<file path="config.mk">
export PLATFORM = asap7
export DESIGN_NAME = group_mac_acc_flat
export DESIGN_NICKNAME = d
export VERILOG_FILES = /design/src/rtl/group_mac_acc_if.sv /design/src/rtl/group_mac_acc.sv /design/src/flat_wrapper.sv
export SDC_FILE = /design/constraint.sdc
export NUM_CORES = 2
export LEC_CHECK = 0
export BUFFER_PORTS_ARGS = -buffer_cell BUFx2_ASAP7_75t_R
export CAP_MARGIN = 20
export CORE_MARGIN = 1.5
export CORE_UTILIZATION = 65
export CORNER = TC
export DETAILED_ROUTE_END_ITERATION = 12
export HOLD_SLACK_MARGIN = 2.0
export PLACE_DENSITY = 0.84
export SLEW_MARGIN = 20
export SYNTH_ARGS = -nofsm -noshare
export SYNTH_HDL_FRONTEND = slang
export SYNTH_SLANG_ARGS = --single-unit
</file>
<file path="constraint.sdc">
# times in ps, capacitances in fF
create_clock -name clk -period 1551 [get_ports clk]
set_input_delay 155.1 -clock clk [delete_from_list [all_inputs] [get_ports clk]]
set_output_delay 155.1 -clock clk [all_outputs]
set_load 1 [all_outputs]
</file>
<file path="src/rtl/group_mac_acc_if.sv">
// Stream bundle for group_mac_acc: operand beats in, requantised lane results out.
// Both sides use valid/ready: a transfer happens on a rising clk edge where valid && ready.
// The source holds its data until that edge, and ready never depends on valid.
interface group_mac_acc_if #(
  parameter int GROUP_NB  = 4,
  parameter int IMG_WIDTH = 16,
  parameter int KER_WIDTH = 16,
  parameter int OUT_WIDTH = 16
);
  logic [GROUP_NB*IMG_WIDTH-1:0] img;
  logic [GROUP_NB*KER_WIDTH-1:0] ker;
  logic                          val;
  logic                          last;
  logic                          rdy;
  logic [GROUP_NB*OUT_WIDTH-1:0] res;
  logic [GROUP_NB-1:0]           res_sat;
  logic                          res_val;
  logic                          res_rdy;

  modport master (
    output img, ker, val, last, res_rdy,
    input  rdy, res, res_sat, res_val
  );

  modport slave (
    input  img, ker, val, last, res_rdy,
    output rdy, res, res_sat, res_val
  );
endinterface

</file>
<file path="src/rtl/group_mac_acc.sv">
// Lane-parallel signed MAC over last-delimited windows, with round-half-up rescale,
// per-lane saturation and a stall-everything back-pressure scheme.
module group_mac_acc #(
  parameter int GROUP_NB  = 4,
  parameter int IMG_WIDTH = 16,
  parameter int KER_WIDTH = 16,
  parameter int ACC_WIDTH = 40,
  parameter int OUT_WIDTH = 16,
  parameter int SHIFT     = 14
) (
  input  logic          clk,
  input  logic          rst,
  group_mac_acc_if.slave bus
);
  localparam int PW  = IMG_WIDTH + KER_WIDTH;
  localparam int AW1 = ACC_WIDTH + 1;
  localparam logic signed [AW1-1:0] RND     = AW1'((AW1'(1) << SHIFT) >> 1);
  localparam logic signed [AW1-1:0] OUT_MAX = AW1'((AW1'(1) << (OUT_WIDTH - 1)) - AW1'(1));
  localparam logic signed [AW1-1:0] OUT_MIN = -OUT_MAX - AW1'(1);

  logic                          en;
  logic [GROUP_NB*IMG_WIDTH-1:0] img1_q, img1_d;
  logic [GROUP_NB*KER_WIDTH-1:0] ker1_q, ker1_d;
  logic                          v1_q, v1_d, last1_q, last1_d;
  logic signed [ACC_WIDTH-1:0]   prod2_q [GROUP_NB];
  logic signed [ACC_WIDTH-1:0]   prod2_d [GROUP_NB];
  logic                          v2_q, v2_d, last2_q, last2_d;
  logic signed [ACC_WIDTH-1:0]   acc3_q [GROUP_NB];
  logic signed [ACC_WIDTH-1:0]   acc3_d [GROUP_NB];
  logic [GROUP_NB-1:0]           first3_q, first3_d;
  logic                          v3_q, v3_d, last3_q, last3_d;
  logic [GROUP_NB*OUT_WIDTH-1:0] res_q, res_d;
  logic [GROUP_NB-1:0]           sat_q, sat_d;
  logic                          res_val_q, res_val_d;

  logic signed [PW-1:0]          mul [GROUP_NB];
  logic signed [AW1-1:0]         t [GROUP_NB];
  logic [GROUP_NB*OUT_WIDTH-1:0] res_new;
  logic [GROUP_NB-1:0]           sat_new;

  // A held result freezes every stage, so nothing in flight is ever dropped.
  assign en          = !(res_val_q && !bus.res_rdy);
  assign bus.rdy     = en;
  assign bus.res     = res_q;
  assign bus.res_sat = sat_q;
  assign bus.res_val = res_val_q;

  always_comb begin
    res_new = '0;
    sat_new = '0;
    for (int i = 0; i < GROUP_NB; i++) begin
      mul[i] = PW'($signed(img1_q[i*IMG_WIDTH +: IMG_WIDTH])) *
               PW'($signed(ker1_q[i*KER_WIDTH +: KER_WIDTH]));
      // One guard bit so adding the rounding constant cannot wrap.
      t[i] = ($signed({acc3_q[i][ACC_WIDTH-1], acc3_q[i]}) + RND) >>> SHIFT;
      if (t[i] > OUT_MAX) begin
        res_new[i*OUT_WIDTH +: OUT_WIDTH] = OUT_MAX[OUT_WIDTH-1:0];
        sat_new[i]                        = 1'b1;
      end else if (t[i] < OUT_MIN) begin
        res_new[i*OUT_WIDTH +: OUT_WIDTH] = OUT_MIN[OUT_WIDTH-1:0];
        sat_new[i]                        = 1'b1;
      end else begin
        res_new[i*OUT_WIDTH +: OUT_WIDTH] = t[i][OUT_WIDTH-1:0];
      end
    end
  end

  always_comb begin
    img1_d    = img1_q;
    ker1_d    = ker1_q;
    v1_d      = v1_q;
    last1_d   = last1_q;
    prod2_d   = prod2_q;
    v2_d      = v2_q;
    last2_d   = last2_q;
    acc3_d    = acc3_q;
    first3_d  = first3_q;
    v3_d      = v3_q;
    last3_d   = last3_q;
    res_d     = res_q;
    sat_d     = sat_q;
    res_val_d = res_val_q;
    if (en) begin
      img1_d  = bus.img;
      ker1_d  = bus.ker;
      v1_d    = bus.val;
      last1_d = bus.last;
      v2_d    = v1_q;
      last2_d = last1_q;
      v3_d    = v2_q;
      last3_d = last2_q;
      for (int i = 0; i < GROUP_NB; i++) begin
        prod2_d[i] = ACC_WIDTH'(mul[i]);
        if (v2_q) begin
          acc3_d[i]   = first3_q[i] ? prod2_q[i] : acc3_q[i] + prod2_q[i];
          first3_d[i] = last2_q;
        end
      end
      res_val_d = v3_q && last3_q;
      if (v3_q && last3_q) begin
        res_d = res_new;
        sat_d = sat_new;
      end
    end
  end

  always_ff @(posedge clk or negedge rst) begin
    if (!rst) begin
      img1_q    <= '0;
      ker1_q    <= '0;
      v1_q      <= 1'b0;
      last1_q   <= 1'b0;
      v2_q      <= 1'b0;
      last2_q   <= 1'b0;
      first3_q  <= '1;
      v3_q      <= 1'b0;
      last3_q   <= 1'b0;
      res_q     <= '0;
      sat_q     <= '0;
      res_val_q <= 1'b0;
      for (int i = 0; i < GROUP_NB; i++) begin
        prod2_q[i] <= '0;
        acc3_q[i]  <= '0;
      end
    end else begin
      img1_q    <= img1_d;
      ker1_q    <= ker1_d;
      v1_q      <= v1_d;
      last1_q   <= last1_d;
      v2_q      <= v2_d;
      last2_q   <= last2_d;
      first3_q  <= first3_d;
      v3_q      <= v3_d;
      last3_q   <= last3_d;
      res_q     <= res_d;
      sat_q     <= sat_d;
      res_val_q <= res_val_d;
      for (int i = 0; i < GROUP_NB; i++) begin
        prod2_q[i] <= prod2_d[i];
        acc3_q[i]  <= acc3_d[i];
      end
    end
  end
endmodule

</file>
<file path="src/flat_wrapper.sv">
// flat-port wrapper written by rule: the top's interface ports become plain ports
module group_mac_acc_flat 
#(
  parameter int GROUP_NB  = 4,
  parameter int IMG_WIDTH = 16,
  parameter int KER_WIDTH = 16,
  parameter int ACC_WIDTH = 40,
  parameter int OUT_WIDTH = 16,
  parameter int SHIFT     = 14
)
  (clk, rst, bus_img, bus_ker, bus_val, bus_last, bus_res_rdy, bus_rdy, bus_res, bus_res_sat, bus_res_val);
  group_mac_acc_if #(.GROUP_NB(GROUP_NB), .IMG_WIDTH(IMG_WIDTH), .KER_WIDTH(KER_WIDTH), .OUT_WIDTH(OUT_WIDTH)) bus_i ();
  input  logic clk;
  input  logic rst;
  input wire logic [$bits(bus_i.img)-1:0] bus_img;
  input wire logic [$bits(bus_i.ker)-1:0] bus_ker;
  input wire logic [$bits(bus_i.val)-1:0] bus_val;
  input wire logic [$bits(bus_i.last)-1:0] bus_last;
  input wire logic [$bits(bus_i.res_rdy)-1:0] bus_res_rdy;
  output wire logic [$bits(bus_i.rdy)-1:0] bus_rdy;
  output wire logic [$bits(bus_i.res)-1:0] bus_res;
  output wire logic [$bits(bus_i.res_sat)-1:0] bus_res_sat;
  output wire logic [$bits(bus_i.res_val)-1:0] bus_res_val;
  assign bus_i.img = bus_img;
  assign bus_i.ker = bus_ker;
  assign bus_i.val = bus_val;
  assign bus_i.last = bus_last;
  assign bus_i.res_rdy = bus_res_rdy;
  assign bus_rdy = bus_i.rdy;
  assign bus_res = bus_i.res;
  assign bus_res_sat = bus_i.res_sat;
  assign bus_res_val = bus_i.res_val;
  group_mac_acc #(.GROUP_NB(GROUP_NB), .IMG_WIDTH(IMG_WIDTH), .KER_WIDTH(KER_WIDTH), .ACC_WIDTH(ACC_WIDTH), .OUT_WIDTH(OUT_WIDTH), .SHIFT(SHIFT)) u_core (.clk(clk), .rst(rst), .bus(bus_i));
endmodule
</file>
==> results by group <==
Global route
  – First-pass GRT wire length: 34400 um
  – GRT Total Usage: 13.2%
  – Vias in the first global route: 71300
  – Remaining global-route overflow: 0
  – Largest net degree at the start of global routing: 145

Placement
  – Dpl hpwl: between 15000 and 20000 um
  – Buffers on Ports: 202
  – Routability Congestion: between 0.6 and 0.7

Clock tree
  – Number of setup buffers added after CTS: 0
  – Root Buffer: BUFx8
  – Clk sinks: a little under 500
  – CTS Buf Count: 34
  – TritonCTS clock tree: built
  – Post-CTS Hold Fix Bufs: 0
  – Clock insertion delay at the later pin of the skew report: approximately 100 ps
  – Htree depth: 2
  – Reg clk slew, reported paths: ~16 ps
  – Clk buf depth: 3
  – PostCTS Resize Cnt: 0

Drt
  – Drt drc: 0
  – Avg Vias per Cell: about 7.5
  – Pre-antenna DRT Iters: 6
  – Final wirelength: approximately 21000 um
  – Starting DRT DRC Count: 2116
  – WL per Instance: roughly 2.1 um
  – Via Count: about 75000
  – ANT nets after route: 0

Cells and area
  – Most frequent cells in the layout: 2000 x INVx1, 1295 x NOR2x1, 936 x FAx1
  – Layout area overhead: 2.51%
  – Share of layout cells above drive strength 1: about a quarter
  – ANT cells: 0
  – Final nets: about 11000
  – Fillers: ~8200
  – Commonest non-fill, non-tap cell in the layout: INVx1
  – Final core occ: between 60% and 70%

Floorplan
  – Die W: between 40 and 50 um
  – Rows: 150
  – Die Area: ~1900 sq um
  – Initial core utilization: between 60% and 70%
  – Chip height: 43.7 um
  – Core area: around 1600 sq um
  – Top-level I/O count: 203

STA
  – FMAX: 866 MHz
  – Max-slew headroom: 23.0%
  – Max-slew violation total from the final report: 0
  – Tcrit/Tclk final: between 70% and 80%
  – Setup violations, final: 0
  – Worst Max-Slew Pin Slew: approximately 250 ps
  – Fin. Hold Viols: 0
  – Skew final: about 13 ps
  – Setup TNS: 0 ps
  – Clock period minus worst slack: ~1200 ps
  – RSZ-0062 raised after global routing: no

Synth
  – Yosys cell types: 43
  – Async SR Flop Fraction: 100%
  – Cell Area, Synth: roughly 1100 sq um
  – Avg Cell Area, Syn: 0.115 sq um
  – Synth Flop Type: DFFASRHQNx1
  – Syn. warnings: 1
  – Seq/Total Area, Yosys: between 10% and 20%
  – Synth Register Bits: 492
  – Post-Syn Instances: roughly 9400

Setup path
  – WP data arrival: around 1200 ps
  – Worst EP required: about 1600 ps
  – Critical path startpoint category: flop
  – Critical path class: reg2reg
  – Crit-path max FO: 21
  – Crit path capture type: flop

Min path
  – HP Class: reg2reg

Flow run
  – MaxCap Viol Count: 0

Run status
  – Status: finished, final reports clean
## kinds of logic after synthesis
family / synth area share, %
AO/OA/AOI/OAI: 15.6
XOR/XNOR: 10.6
adder cells (fa/ha/maj): 21.2
buffers and inverters: 12.1
flip-flops: 17.3
other: 0.00407
AND/OR/NAND/NOR: 23.2
## critical path, stage by stage, from the launching register on
cell         delay (ps)
DFFASRHQNx1         157
NOR2x1               44
FAx1                 68
XNOR2x2              49
AND3x1               27
NOR2x1               20
FAx1                 77
INVx1                20
FAx1                121
AND2x2               42
OR3x1                34
OR4x1                47
AO31x2               26
NAND2x1              15
FAx1                 30
MAJx2                40
AOI211x1             29
AOI21x1              32
OA211x2              39
AO21x1               29
OR4x1                44
NAND3x1              17
OA211x2              36
NOR2x1               14
OA21x2               27
OAI21x1              13
AND4x1               29
## synth_stat cells (2+ instances only)
cell type	n	area, sq um
OA22x2	34	4.96
NOR3x1	17	2.73
NAND3x1	10	1.60
AOI221x1	2	0.408
XOR2x2	320	51.3
XNOR2x2	393	63.0
AOI211x1	6	1.05
OA31x2	10	2.19
INVx1	2002	87.6
OR2x2	287	25.1
OAI22x1	8	1.17
FAx1	936	191
AOI21x1	36	4.20
DFFASRHQNx1	492	187
OA222x2	6	1.05
BUFx3	5	0.437
OR4x1	72	7.35
AND4x1	39	3.98
NAND2x1	243	21.3
AO22x1	7	0.919
MAJx2	281	36.9
NOR2x1	1295	113
AO222x2	13	2.27
AO32x1	117	13.6
OA21x2	318	32.5
AND5x1	12	1.40
BUFx2	572	41.7
AOI22x1	13	1.90
AO221x1	47	6.85
AND2x2	356	31.1
OAI21x1	160	18.7
AO31x2	5	1.17
AO21x1	659	57.6
OR3x1	217	19.0
OR5x1	15	1.75
AND3x1	236	20.6
AO211x2	14	3.27
OA211x2	114	13.3
## metal layers
layer	track usage, %	routed length [um]
M4	2.38	2800
M3	28.7	11000
M5	1.70	429
M7	0	0
M6	0	2
M2	31.5	6660
## flip-flops by register name, summed over array words and instances, names as in the netlist, 4 cells and up
| name | count |
|---|---|
| u_core.prod2_q | 128 |
| u_core.bus.res | 64 |
| u_core.ker1_q | 64 |
| u_core.img1_q | 64 |
| u_core.bus.res_sat | 4 |
| u_core.acc3_q | 160 |
## final timing paths
path / start / endpoint / slack, ps / cells after the start
max reg2reg: u_core.ker1_q[2] / u_core.prod2_q[150] / 396 / 26
max in group asynchronous: rst / u_core.bus.res[55] / 1179 / 4
min reg2reg: u_core.v1_q / u_core.v2_q / 57 / 1
max: u_core.ker1_q[2] / u_core.prod2_q[150] / 396 / 26
min: u_core.v1_q / u_core.v2_q / 57 / 1
min in group asynchronous: rst / u_core.ker1_q[39] / 61 / 1
## layout make-up
class | count | area [sq um] | share of cell area, %
Multi-Input combinational cell | 6300 | 759 | 68.8
Sequential cell | 492 | 187 | 16.9
Inverter | 2002 | 87.6 | 7.95
Timing Repair Buffer | 264 | 22.9 | 2.08
Tie cell | 492 | 21.5 | 1.95
Clock buffer | 47 | 12.4 | 1.12
Tap cell | 376 | 11.0 | 0.994
Clock inverter | 14 | 1.68 | 0.152
## through the flow
| stage | instances | worst slack [ps] | hold WS, ps | cell area (sq um) |
|---|---|---|---|---|
| 2_1_floorplan | 9865 | 519 | 55.2 | 1100 |
| 3_3_place_gp | 9918 | 433 | 57.1 | 1090 |
| 3_5_place_dp | 9918 | 412 | 57.8 | 1090 |
| 4_1_cts | 9979 | 405 | 54.0 | 1100 |
| 5_1_grt | 9987 | 361 | 51.9 | 1100 |
| 6_report | 9987 | 396 | 57.0 | 1100 |
Power is not shown: default switching activity piles up to over one toggle a cycle in this logic, so the estimate is an artifact.
